File: src/rtl/prog_delay_line.sv
// prog_delay_line
//   Runtime-programmable, multi-channel clocked delay line. Each channel delays
//   its WIDTH-bit input by 0..MAX_DELAY clk cycles. The delay is chosen per
//   channel at run time. A per-channel valid flag marks settled output data.
//   Used in the readout datapath to align hit/strobe streams between pixel groups.
//
// Ports
//   clk         single clock, rising edge
//   reset       synchronous, active-high; clears all state and blanks outputs
//   en          advance enable; low freezes write pointer, ring and fill
//   bypass      1 = dout follows din combinationally and all channels are valid
//   dly_sel     per-channel delay select, ch i at [i*DW +: DW]
//   din         per-channel data, ch i at [i*WIDTH +: WIDTH]
//   dout        delayed data, forced to 0 while the channel is not valid
//   dout_valid  per-channel: fill depth covers the programmed delay
//   cfg_err     sticky flag: a dly_sel above MAX_DELAY was sampled
module prog_delay_line #(
    parameter  int WIDTH     = 1,
    parameter  int CHANNELS  = 4,
    parameter  int MAX_DELAY = 15,
    localparam int DW        = $clog2(MAX_DELAY + 1)
) (
    input  logic                      clk,
    input  logic                      reset,
    input  logic                      en,
    input  logic                      bypass,
    input  logic [CHANNELS*DW-1:0]    dly_sel,
    input  logic [CHANNELS*WIDTH-1:0] din,
    output logic [CHANNELS*WIDTH-1:0] dout,
    output logic [CHANNELS-1:0]       dout_valid,
    output logic                      cfg_err
);

    localparam logic [DW-1:0] MAXD = DW'(MAX_DELAY);
    localparam logic [DW-1:0] LAST = DW'(MAX_DELAY - 1);
    localparam logic [DW:0]   MAXE = (DW+1)'(MAX_DELAY);

    logic [WIDTH-1:0]    ring [CHANNELS][MAX_DELAY];
    logic [DW-1:0]       wptr;
    logic [DW-1:0]       dly_q   [CHANNELS];
    logic [DW-1:0]       fill    [CHANNELS];
    logic [DW-1:0]       dly_new [CHANNELS];
    logic [CHANNELS-1:0] dly_over;

    // Out-of-range selects are clamped to the deepest legal delay.
    always_comb begin
        dly_over = '0;
        for (int i = 0; i < CHANNELS; i++) begin
            dly_over[i] = dly_sel[i*DW +: DW] > MAXD;
            dly_new[i]  = dly_over[i] ? MAXD : dly_sel[i*DW +: DW];
        end
    end

    always_ff @(posedge clk) begin
        if (reset) begin
            wptr    <= '0;
            cfg_err <= 1'b0;
            for (int i = 0; i < CHANNELS; i++) begin
                dly_q[i] <= '0;
                fill[i]  <= '0;
                for (int j = 0; j < MAX_DELAY; j++) begin
                    ring[i][j] <= '0;
                end
            end
        end else begin
            if (|dly_over) begin
                cfg_err <= 1'b1;
            end
            for (int i = 0; i < CHANNELS; i++) begin
                // Config is sampled even while frozen.
                dly_q[i] <= dly_new[i];
                if (en) begin
                    ring[i][wptr] <= din[i*WIDTH +: WIDTH];
                end
                // A delay change restarts the fill count; this wins over the increment.
                if (dly_new[i] != dly_q[i]) begin
                    fill[i] <= '0;
                end else if (en && (fill[i] != MAXD)) begin
                    fill[i] <= fill[i] + 1'b1;
                end
            end
            if (en) begin
                wptr <= (wptr == LAST) ? '0 : wptr + 1'b1;
            end
        end
    end

    // Read slot is (wptr - d) mod MAX_DELAY. For d == MAX_DELAY this is the
    // oldest entry, which is about to be overwritten on the coming edge.
    always_comb begin
        logic [DW:0]      sum;
        logic [DW-1:0]    idx;
        logic [WIDTH-1:0] data;
        logic             ok;
        dout       = '0;
        dout_valid = '0;
        sum        = '0;
        idx        = '0;
        data       = '0;
        ok         = 1'b0;
        for (int i = 0; i < CHANNELS; i++) begin
            sum = {1'b0, wptr} + MAXE - {1'b0, dly_q[i]};
            if (sum >= MAXE) begin
                sum = sum - MAXE;
            end
            idx  = sum[DW-1:0];
            ok   = fill[i] >= dly_q[i];
            data = (dly_q[i] == '0) ? din[i*WIDTH +: WIDTH] : ring[i][idx];
            if (reset) begin
                dout[i*WIDTH +: WIDTH] = '0;
                dout_valid[i]          = 1'b0;
            end else if (bypass) begin
                dout[i*WIDTH +: WIDTH] = din[i*WIDTH +: WIDTH];
                dout_valid[i]          = 1'b1;
            end else begin
                dout[i*WIDTH +: WIDTH] = ok ? data : '0;
                dout_valid[i]          = ok;
            end
        end
    end

endmodule

File: config.mk
export PLATFORM = asap7
export DESIGN_NAME = prog_delay_line
export DESIGN_NICKNAME = d
export VERILOG_FILES = /design/src/rtl/prog_delay_line.sv
export SDC_FILE = /design/constraint.sdc
export NUM_CORES = 1
export LEC_CHECK = 0
export BUFFER_PORTS_ARGS = -buffer_cell BUFx4_ASAP7_75t_R
export CORE_ASPECT_RATIO = 0.6
export CORE_MARGIN = 1.2
export CORE_UTILIZATION = 47
export CORNER = TC
export CTS_CLUSTER_DIAMETER = 40
export CTS_CLUSTER_SIZE = 30
export DETAILED_ROUTE_END_ITERATION = 8
export GPL_ROUTABILITY_DRIVEN = 0
export PLACE_DENSITY = 0.66
export SETUP_SLACK_MARGIN = 5.0
export SYNTH_ARGS = -nofsm -noshare
export SYNTH_HDL_FRONTEND = slang
export SYNTH_SLANG_ARGS = --single-unit
File: constraint.sdc
# times in ps, capacitances in fF
create_clock -name clk -period 1090 [get_ports clk]
set_clock_uncertainty 20 [all_clocks]
set_input_delay 327 -clock clk [delete_from_list [all_inputs] [get_ports clk]]
set_output_delay 327 -clock clk [all_outputs]
set_load 2 [all_outputs]
==> qor.yml, run 1 <==
critical_path:
  r2r_slack_ps: 703
  regToRegStartpoint: "wptr[3]"
  worst-path-max-fanout: 13
  reg2reg_to: "ring[1][11]"
  crit_arrival_ps: 705
  required_ps: 743
  critPathCaptureType: "primary output"
  start_kind: "flip-flop"
  crit_type: "reg2out"
  reg2reg_depth: 6
sta:
  whs_ps: 36.4
  setup_viol: 0
  max_freq_mhz: 951
  fin_setup_tns_ps: 0
  period_share: 0.965
  slew_violations: 0
  rsz0062_at_grt: "false"
  fin_crit_ps: 1052
  hold_violations: 0
  worst_pin_slew_ps: 206
  setup_ws_ps: 38.5
  slew_headroom: 0.355
clock_tree:
  holdBufCountCts: 0
  cts_resized: 0
  clk_path_buf_depth: 2
  cts.sinks: 96
  cts_tree: "done"
  cts_buffers: 9
  clk_pin_slew_ps: 33
  htree_levels: 3
  clk_latency_ps: 70
  cts_root_buf: "BUFx4"
floorplan:
  dieWidth_um: 20.6
  die_area_um2: 274
  fp.coreArea_um2: 191
  die_y_um: 13.3
  start_util: 0.489
  ios: 33
  rows: 39
yosys:
  synth.top_cell.area_share: 0.300
  ys_seq_area_frac: 0.300
  yosys-top-cells-area: "DFFHQNx1 30%, AO21x1 6.6%, OR3x1 6.5%"
  ys_types: 41
  synth_area_um2: 93.4
  async_reset_ff_frac: 0
  synthCells: 762
  synth-seq-cells: 96
  synth_area_per_cell_um2: 0.123
  synthFlopType: "DFFHQNx1"
  synth_top_area_cell: "DFFHQNx1"
  yosys_warnings: 1
  syn_nets: 794
layout:
  finalNetCount: 805
  layout.cells.non_filler: 856
  syn2layout_area_growth_pct: 6.42
  seq_area_um2: 28.0
  nFillCells: 928
  drive_above_1_share: 0.297
  multi_input_area_um2: 58.2
  num_antenna_cells: 0
power:
  total_power_w: 0.000289
  leakagePower_nw: 85.1
  vdd_ir_drop_max_mv: 0.997
  powerDensity_mw_per_mm2: 2910
worst_hold_path:
  hold_end: "fill[1][3]"
  hold_path.class: "reg2reg"
  hold_path_startpoint: "fill[1][3]"
  whs_path_depth: 1
drt:
  drc: 0
  vias: 6801
  drt-total-wl_um: 1980
  ant_nets: 0
  drt-pass1-iter-count: 4
  wl_per_cell_um: 2.32
  vias_per_cell: 7.95
  drtIter0Drc: 130
placement:
  dpl.hpwl_um: 1490
  placedCellCount: 836
  pre_cts_slack_ps: 87.5
  portBuffers: 31
global_route:
  grt_pass1_vias: 6013
  grt_max_degree: 69
  grt_usage: 0.0878
  grt_overflow_total: 0
  grt_pass1_wl_um: 3120
run_status:
  status: "finished clean"
job:
  drv_cap: 0
## layer usage
layer | wire length (um) | GRT usage | up-vias
M7 | 0 | 0 | -
M6 | 1 | 0 | 0
M5 | 29 | 0.0152 | 3
M4 | 224 | 0.0317 | 38
M3 | 848 | 0.152 | 381
M2 | 880 | 0.230 | 3745
M1 | - | - | 2634
## registers in the layout, summed over array words and instances, names as in the netlist
| name | count |
|---|---|
| ring | 60 |
| dly_q | 16 |
| wptr | 4 |
| fill | 16 |
## critical path: stages (launching register included)
cell and delay, ps:
DFFHQNx1 101, INVx2 47, XNOR2x2 56, INVx1 41, FAx1 106, AND3x1 45, AOI22x1 23, XNOR2x2 51
OA211x2 42, OA211x2 31, OR4x1 38, AO21x2 24, BUFx4 27
## power by group
part / total (W) / switching, W / internal, W
clock: 0.0000796 / 0.0000430 / 0.0000366
combinational: 0.000100 / 0.0000516 / 0.0000485
sequential: 0.000110 / 0.00000344 / 0.000106
## cells in the mapped netlist, types with 3 or more instances
cell      number
INVx1         91
MAJx2         16
NOR2x1        32
NOR3x1         5
NAND3x1        9
OA21x2        30
OA31x2         5
AO21x1        70
AO221x1        4
BUFx2         39
DFFHQNx1      96
AND5x1         6
OA211x2       18
OR4x1         16
OAI21x1       32
XOR2x2        17
AOI21x1       11
OR3x1         69
AND4x1        15
AND3x1        28
AND2x2        34
OR2x2         19
FAx1           8
AOI211x1       8
XNOR2x2       24
OR5x1          3
OAI22x1        3
NAND2x1       34
## cells in the final DEF (no fill, tap or decap), drive strengths merged, types with 2 or more instances in the layout
cell type,n
AND5,6
AO22,2
DFFHQN,96
AND3,28
OR3,69
MAJ,16
OA31,5
AOI21,11
OA211,18
AO21,72
XNOR2,24
AOI22,2
AO221,6
OR2,19
OAI21,32
OR4,16
AOI211,8
AND4,17
AOI221,2
OAI22,3
AO211,2
AND2,34
INV,95
OR5,3
BUF,52
CKINVDC,2
NOR3,5
NAND3,10
XOR2,17
NAND2,34
NOR2,32
FA,8
OA21,30
## cell families (layout without fill, tap and decap cells)
kind of cell	after synthesis	count (layout)	synth area share
compound gates	194	194	0.236
other cells	1	1	0.000468
xor+xnor	41	41	0.0704
flops	96	96	0.300
buf+inv	133	149	0.0765
simple gates	273	273	0.277
fa+ha+maj	24	24	0.0400
## cell type report
cell class	count	share of cell area
clock buffer	11	0.0180
tie	1	0.000440
inverter	92	0.0406
sequential	96	0.282
timing repair buffer	41	0.0406
tap	78	0.0229
multi-input combinational	532	0.586
clock inverter	5	0.00998
## stage by stage
step	util	cell area [um2]
6_report	0.520	99.4
4_1_cts	0.519	99.1
5_1_grt	0.520	99.4
3_3_place_gp	0.504	96.2
3_5_place_dp	0.504	96.2
2_1_floorplan	-	93.4
## how the worst max path moves through the flow
stage / from / end / depth (start not counted) / slack (ps)
2_1_floorplan: wptr[0] / dout[0] / 15 / 117
3_3_place_gp: wptr[0] / dout[2] / 12 / 99
3_5_place_dp: wptr[0] / dout[2] / 12 / 87
4_1_cts: wptr[0] / dout[1] / 11 / 18
5_1_grt: wptr[2] / dout[1] / 12 / 21
6_report: wptr[2] / dout[1] / 12 / 38
## timing repair
item,in CTS,in global routing
setup buffers,1,3
setup endpoints to repair,1,1
pin swaps,1,1
No activity file was read; power rests on OpenSTA's default activity.
==> run 2, diff against run 1 <==
clock period = 1010 ps   (was 1090 ps; I/O delays follow)
==> run 2 against run 1 <==
Net effect: via count rose by 0.41%; design area down 0.90%; non-clock buffer count grew 3; first-iteration DRC count decreased by 15%; critical path depth up 2; global-route usage is essentially flat; count of clock-buffer cells in the layout did not move; sequential power grew 7%; cell count up 0.35%; die area stayed put; sequential share of layout area rose by 0.25 points; clock power shrank 19%; largest cell class unchanged.
==> qor.yml, run 2 (synthesized netlist as in run 1, its figures left out) <==
drt:
  vias_per_cell: 7.95  # about the same
  drt-pass1-iter-count: 4  # unchanged
  drtIter0Drc: 110  # -15%
  vias: 6829  # +0.41%
  drc: 0  # unchanged
  drt-total-wl_um: 1990  # +0.50%
  wl_per_cell_um: 2.32  # +0.15%
  drt-m2-wl_um: 863  # -1.9%
  dr_wl_m3_um: 881  # +3.9%
  dr_wl_m4_um: 220  # -1.8%
  ant_nets: 0  # unchanged
critical_path:
  crit_path_frequent_cell: "XNOR2x2"
  reg2reg_depth: 7  # +1
  critPathCaptureType: "primary output"
  critPathBufInv: 3  # unchanged
  critPathSlowestCell: "DFFHQNx1"
  r2r_slack_ps: 651  # -52 ps
  crit_arrival_ps: 644  # -61 ps
  start_kind: "flip-flop"
  cp_cell_sequence: "BUFx3 > NAND2x1 > XNOR2x2 > INVx1 > FAx1 > XNOR2x2 > XNOR2x2 > AOI221x1 > NOR3x1 > OA211x2 > OA211x2 > OR4x1 > AO21x2 > BUFx4"
  crit_type: "reg2out"
  slowest_delay_ps: 60  # -45 ps
  worst-path-max-fanout: 14  # +1
  cp_top_family: "compound AO/OA/AOI/OAI gates"
  reg2reg_to: "ring[1][11]"
  required_ps: 687  # -56 ps
  regToRegStartpoint: "wptr[3]"
sta:
  slew_headroom: 0.248  # -0.107
  period_share: 0.957
  fin_setup_tns_ps: 0  # unchanged
  fin_crit_ps: 967
  max_freq_mhz: 1030
  hold_violations: 0  # unchanged
  setup_ws_ps: 43.0  # +4.55 ps
  setup_viol: 0  # unchanged
  worst_pin_slew_ps: 241  # +34.2 ps
  slew_violations: 0  # unchanged
  rsz0062_at_grt: "false"
  whs_ps: 37.4  # +1.00 ps
clock_tree:
  htree_levels: 3  # unchanged
  clk_latency_ps: 68  # about the same
  clk_path_buf_depth: 2  # unchanged
  cts_tree: "done"
  clk_pin_slew_ps: 30  # -3 ps
  holdBufCountCts: 0  # unchanged
  cts.sinks: 96  # unchanged
  cts_root_buf: "BUFx4"
  cts_resized: 0  # unchanged
  cts_buffers: 9  # unchanged
power:
  leakagePower_nw: 84.3  # -0.90%
  powerDensity_mw_per_mm2: 2960  # +1.5%
  vdd_ir_drop_max_mv: 0.893  # -10%
  total_power_w: 0.000291  # +0.59%
worst_hold_path:
  hold_path.class: "reg2reg"
  hold_end: "fill[1][3]"
  hold_path_startpoint: "fill[1][3]"
  whs_path_depth: 1  # unchanged
layout:
  drive_above_1_share: 0.300  # +0.00270
  largest_reg_flops: 60  # unchanged
  final_cell_mix: "96 x DFFHQNx1, 91 x INVx1, 70 x AO21x1"
  largestRegisters: "ring: 60 flops, dly_q: 16 flops, fill: 16 flops"
  nFillCells: 973  # +4.8%
  layout_commonest_cell: "DFFHQNx1"
  syn2layout_area_growth_pct: 5.47
  regMostFlops: "ring"
  finalNetCount: 808  # +0.37%
  num_antenna_cells: 0  # unchanged
global_route:
  grt_pass1_vias: 6115  # +1.7%
  grt_usage: 0.0878  # about the same
  grt_max_degree: 69  # unchanged
  grt_pass1_wl_um: 3130  # +0.32%
  grt_overflow_total: 0  # unchanged
floorplan:
  fp.coreArea_um2: 191  # unchanged
  ios: 33  # unchanged
  dieWidth_um: 20.6  # unchanged
  die_y_um: 13.3  # unchanged
  die_area_um2: 274  # unchanged
  start_util: 0.489  # unchanged
  rows: 39  # unchanged
placement:
  dpl.hpwl_um: 1500  # +0.69%
  portBuffers: 31  # unchanged
  pre_cts_slack_ps: 54.2  # -33.3 ps
job:
  drv_cap: 0  # unchanged
run_status:
  status: "finished clean"
[run 2: report_power, final]
part	leakage [nW]	total, W	switching (W)	internal [W]
clock	1.94	0.0000642	0.0000416	0.0000226
combinational	61.1	0.000109	0.0000561	0.0000525
sequential	21.3	0.000118	0.00000357	0.000115
[run 2: worst max path at each step]
| stage | start | endpoint | slack [ps] | cells past startpoint |
|---|---|---|---|---|
| 2_1_floorplan | wptr[0] | dout[0] | 61 | 15 |
| 3_3_place_gp | wptr[0] | dout[2] | 72 | 12 |
| 3_5_place_dp | wptr[0] | dout[2] | 54 | 12 |
| 4_1_cts | wptr[1] | dout[1] | 15 | 13 |
| 5_1_grt | wptr[1] | dout[2] | 22 | 14 |
| 6_report | wptr[1] | dout[2] | 43 | 14 |
[run 2: area by class of cell]
cell class / instances / area, um2 / area share
multi-input cells: 532 / 58.2 / 0.591
flip-flops and latches: 96 / 28.0 / 0.284
repair buffers: 44 / 4.30 / 0.0437
inverters: 92 / 4.04 / 0.0410
well taps: 78 / 2.27 / 0.0231
clock buffers: 11 / 1.15 / 0.0117
clock inverters: 5 / 0.481 / 0.00489
tie cells: 1 / 0.0437 / 0.000444
[run 2: timing repair]
| action | in CTS | in global routing |
|---|---|---|
| hold endpoints to repair | 0 | 0 |
| setup endpoints to repair | 1 | 2 |
| pin swaps | 1 | 2 |
| setup buffers | 1 | 2 |
[run 2: layer usage]
| layer | vias up | track usage | share of wire |
|---|---|---|---|
| M3 | 434 | 0.158 | 0.44 |
| M1 | 2638 | - | - |
| M4 | 25 | 0.0294 | 0.11 |
| M7 | - | 0 | 0 |
| M5 | 0 | 0.0148 | 0.014 |
| M6 | 0 | 0 | 0 |
| M2 | 3732 | 0.226 | 0.43 |
[run 2: metrics by stage]
step | utilization | area [um2] | std cells
2_1_floorplan | - | 93.4 | 762
5_1_grt | 0.515 | 98.5 | 859
6_report | 0.515 | 98.5 | 859
4_1_cts | 0.514 | 98.3 | 857
3_5_place_dp | 0.505 | 96.6 | 840
3_3_place_gp | 0.505 | 96.6 | 840
==> run 3, diff against run 2 <==
CORE_ASPECT_RATIO = default   (was 0.6)
==> run 3 against run 2 <==
Net effect: global-route usage increased by 0.14 points; sequential power about the same; utilization decreased by 0.17 points; design area increased by 0.86%; combinational power about the same; largest cell class unchanged; fmax decreased by 1.3%; via count decreased by 0.56%; hold slack got worse by 0.92 ps; sequential share of layout area decreased by 0.24 points; power increased by 0.65%.
==> qor.yml, run 3 (synthesized netlist as in run 1, its figures left out) <==
clock_tree:
  holdBufCountCts: 0  # unchanged
  clk_latency_ps: 67  # about the same
  cts.sinks: 96  # unchanged
  clk_pin_slew_ps: 28  # -2 ps
  cts_resized: 0  # unchanged
  cts_root_buf: "BUFx4"
  htree_levels: 3  # unchanged
  cts_tree: "done"
  cts_buffers: 9  # unchanged
  clk_path_buf_depth: 2  # unchanged
drt:
  drt-pass1-iter-count: 4  # unchanged
  vias_per_cell: 7.70  # -3.1%
  ant_nets: 0  # unchanged
  drt-total-wl_um: 1970  # -1.3%
  drtIter0Drc: 177  # +61%
  wl_per_cell_um: 2.23  # -3.9%
  vias: 6791  # -0.56%
  drc: 0  # unchanged
layout:
  largest_reg_flops: 60  # unchanged
  num_antenna_cells: 0  # unchanged
  layout.cells.non_filler: 882  # +2.7%
  layout_commonest_cell: "DFFHQNx1"
  finalNetCount: 810  # +0.25%
  final_cell_mix: "96 x DFFHQNx1, 91 x INVx1, 70 x AO21x1"
  drive_above_1_share: 0.299  # -0.000898
  largestRegisters: "ring: 60 flops, dly_q: 16 flops, fill: 16 flops"
  syn2layout_area_growth_pct: 6.37
  regMostFlops: "ring"
floorplan:
  dieWidth_um: 16.5  # -20%
  die_area_um2: 272  # -0.82%
  start_util: 0.483  # -0.00575
  ios: 33  # unchanged
  fp.coreArea_um2: 193  # +1.2%
  die_y_um: 16.5  # +24%
  rows: 51  # +31%
sta:
  slew_headroom: 0.363  # +0.115
  period_share: 0.970  # +0.0122
  slew_violations: 0  # unchanged
  setup_viol: 0  # unchanged
  max_freq_mhz: 1020  # -1.3%
  fin_crit_ps: 979  # +12.3 ps
  hold_violations: 0  # unchanged
  worst_pin_slew_ps: 204  # -36.7 ps
  rsz0062_at_grt: "false"
  fin_setup_tns_ps: 0  # unchanged
critical_path:
  crit_type: "reg2out"
  critPathCaptureType: "primary output"
  r2r_slack_ps: 640  # -11 ps
  worst-path-max-fanout: 31  # +17
  required_ps: 687  # about the same
  start_kind: "flip-flop"
  crit_arrival_ps: 656  # +12 ps
run_status:
  status: "finished clean"
job:
  drv_cap: 0  # unchanged
placement:
  placedCellCount: 864  # +2.9%
  dpl.hpwl_um: 1460  # -2.8%
  portBuffers: 31  # unchanged
worst_hold_path:
  hold_path.class: "reg2reg"
power:
  vdd_ir_drop_max_mv: 0.944  # +5.7%
  leakagePower_nw: 84.6  # +0.36%
  powerDensity_mw_per_mm2: 2950  # -0.21%
global_route:
  grt_pass1_vias: 6129  # +0.23%
  grt_usage: 0.0892  # +0.00141
  grt_overflow_total: 0  # unchanged
  grt_max_degree: 69  # unchanged
  grt_pass1_wl_um: 3070  # -1.8%
[run 3: cell count changes in the layout (fill, tap and decap cells not counted)]
| cell | previous run | this run |
|---|---|---|
| BUFx2 | 0 | 1 |
| BUFx24 | 0 | 1 |
| BUFx3 | 13 | 15 |
| BUFx4f | 2 | 0 |
| INVx3 | 2 | 1 |
| INVx6 | 2 | 0 |
[run 3: stage by stage]
stage	instance area (um2)	setup WS (ps)	power (W)	hold slack, ps	utilization
final	99.3	30.8	0.000293	36.5	0.514
after global routing	99.3	6.43	0.000301	39.3	0.514
after CTS	98.9	7.84	0.000291	37.3	0.511
after detailed placement	97.3	82.3	0.000229	37.3	0.503
after global placement	97.3	90.1	0.000228	36.9	0.503
after floorplan	93.4	61.0	0.000216	34.7	-
[run 3: area by class of cell]
class	instances	area [um2]
clock buffer	11	1.43
clock inverter	2	0.175
fill	994	94.0
inverter	92	4.04
multi-input combinational	532	58.2
sequential	96	28.0
tap	102	2.97
tie	1	0.0437
timing repair buffer	46	4.48
[run 3: critical path, stage by stage (launching register included)]
cell and delay (ps):
DFFHQNx1 62, BUFx3 53, NAND2x1 34, XNOR2x2 49, INVx1 37, FAx1 54
BUFx3 29, AND3x1 40, AOI22x1 23, XNOR2x2 43, OA211x2 42, OA211x2 31
OR4x1 38, AO21x2 24, BUFx4 27
[run 3: power breakdown]
group	total, W	leakage, nW	switching, W	internal, W
logic	0.000109	61.3	0.0000558	0.0000530
clock network	0.0000659	2.06	0.0000379	0.0000280
registers	0.000118	21.3	0.00000342	0.000115
[run 3: final timing paths]
kind,start,endpoint,cells after the start
worst max-delay path,wptr[0],dout[1],14
worst min-delay path,fill[2][3],fill[2][3],1
worst max register to register,wptr[2],ring[1][11],7
worst min register to register,fill[2][3],fill[2][3],1
[run 3: repair_timing]
| item | CTS | global route |
|---|---|---|
| setup endpoints to repair | 1 | 2 |
| setup buffers | 0 | 5 |
| pin swaps | 1 | 3 |
[run 3: layer usage]
layer	share of wire	wire length, um	GRT usage	vias up
M7	0	0	0	-
M4	0.085	168	0.0165	41
M6	0	0	0	0
M2	0.40	793	0.216	3766
M5	0.020	39	0.0206	0
M1	-	-	-	2639
M3	0.49	967	0.179	345
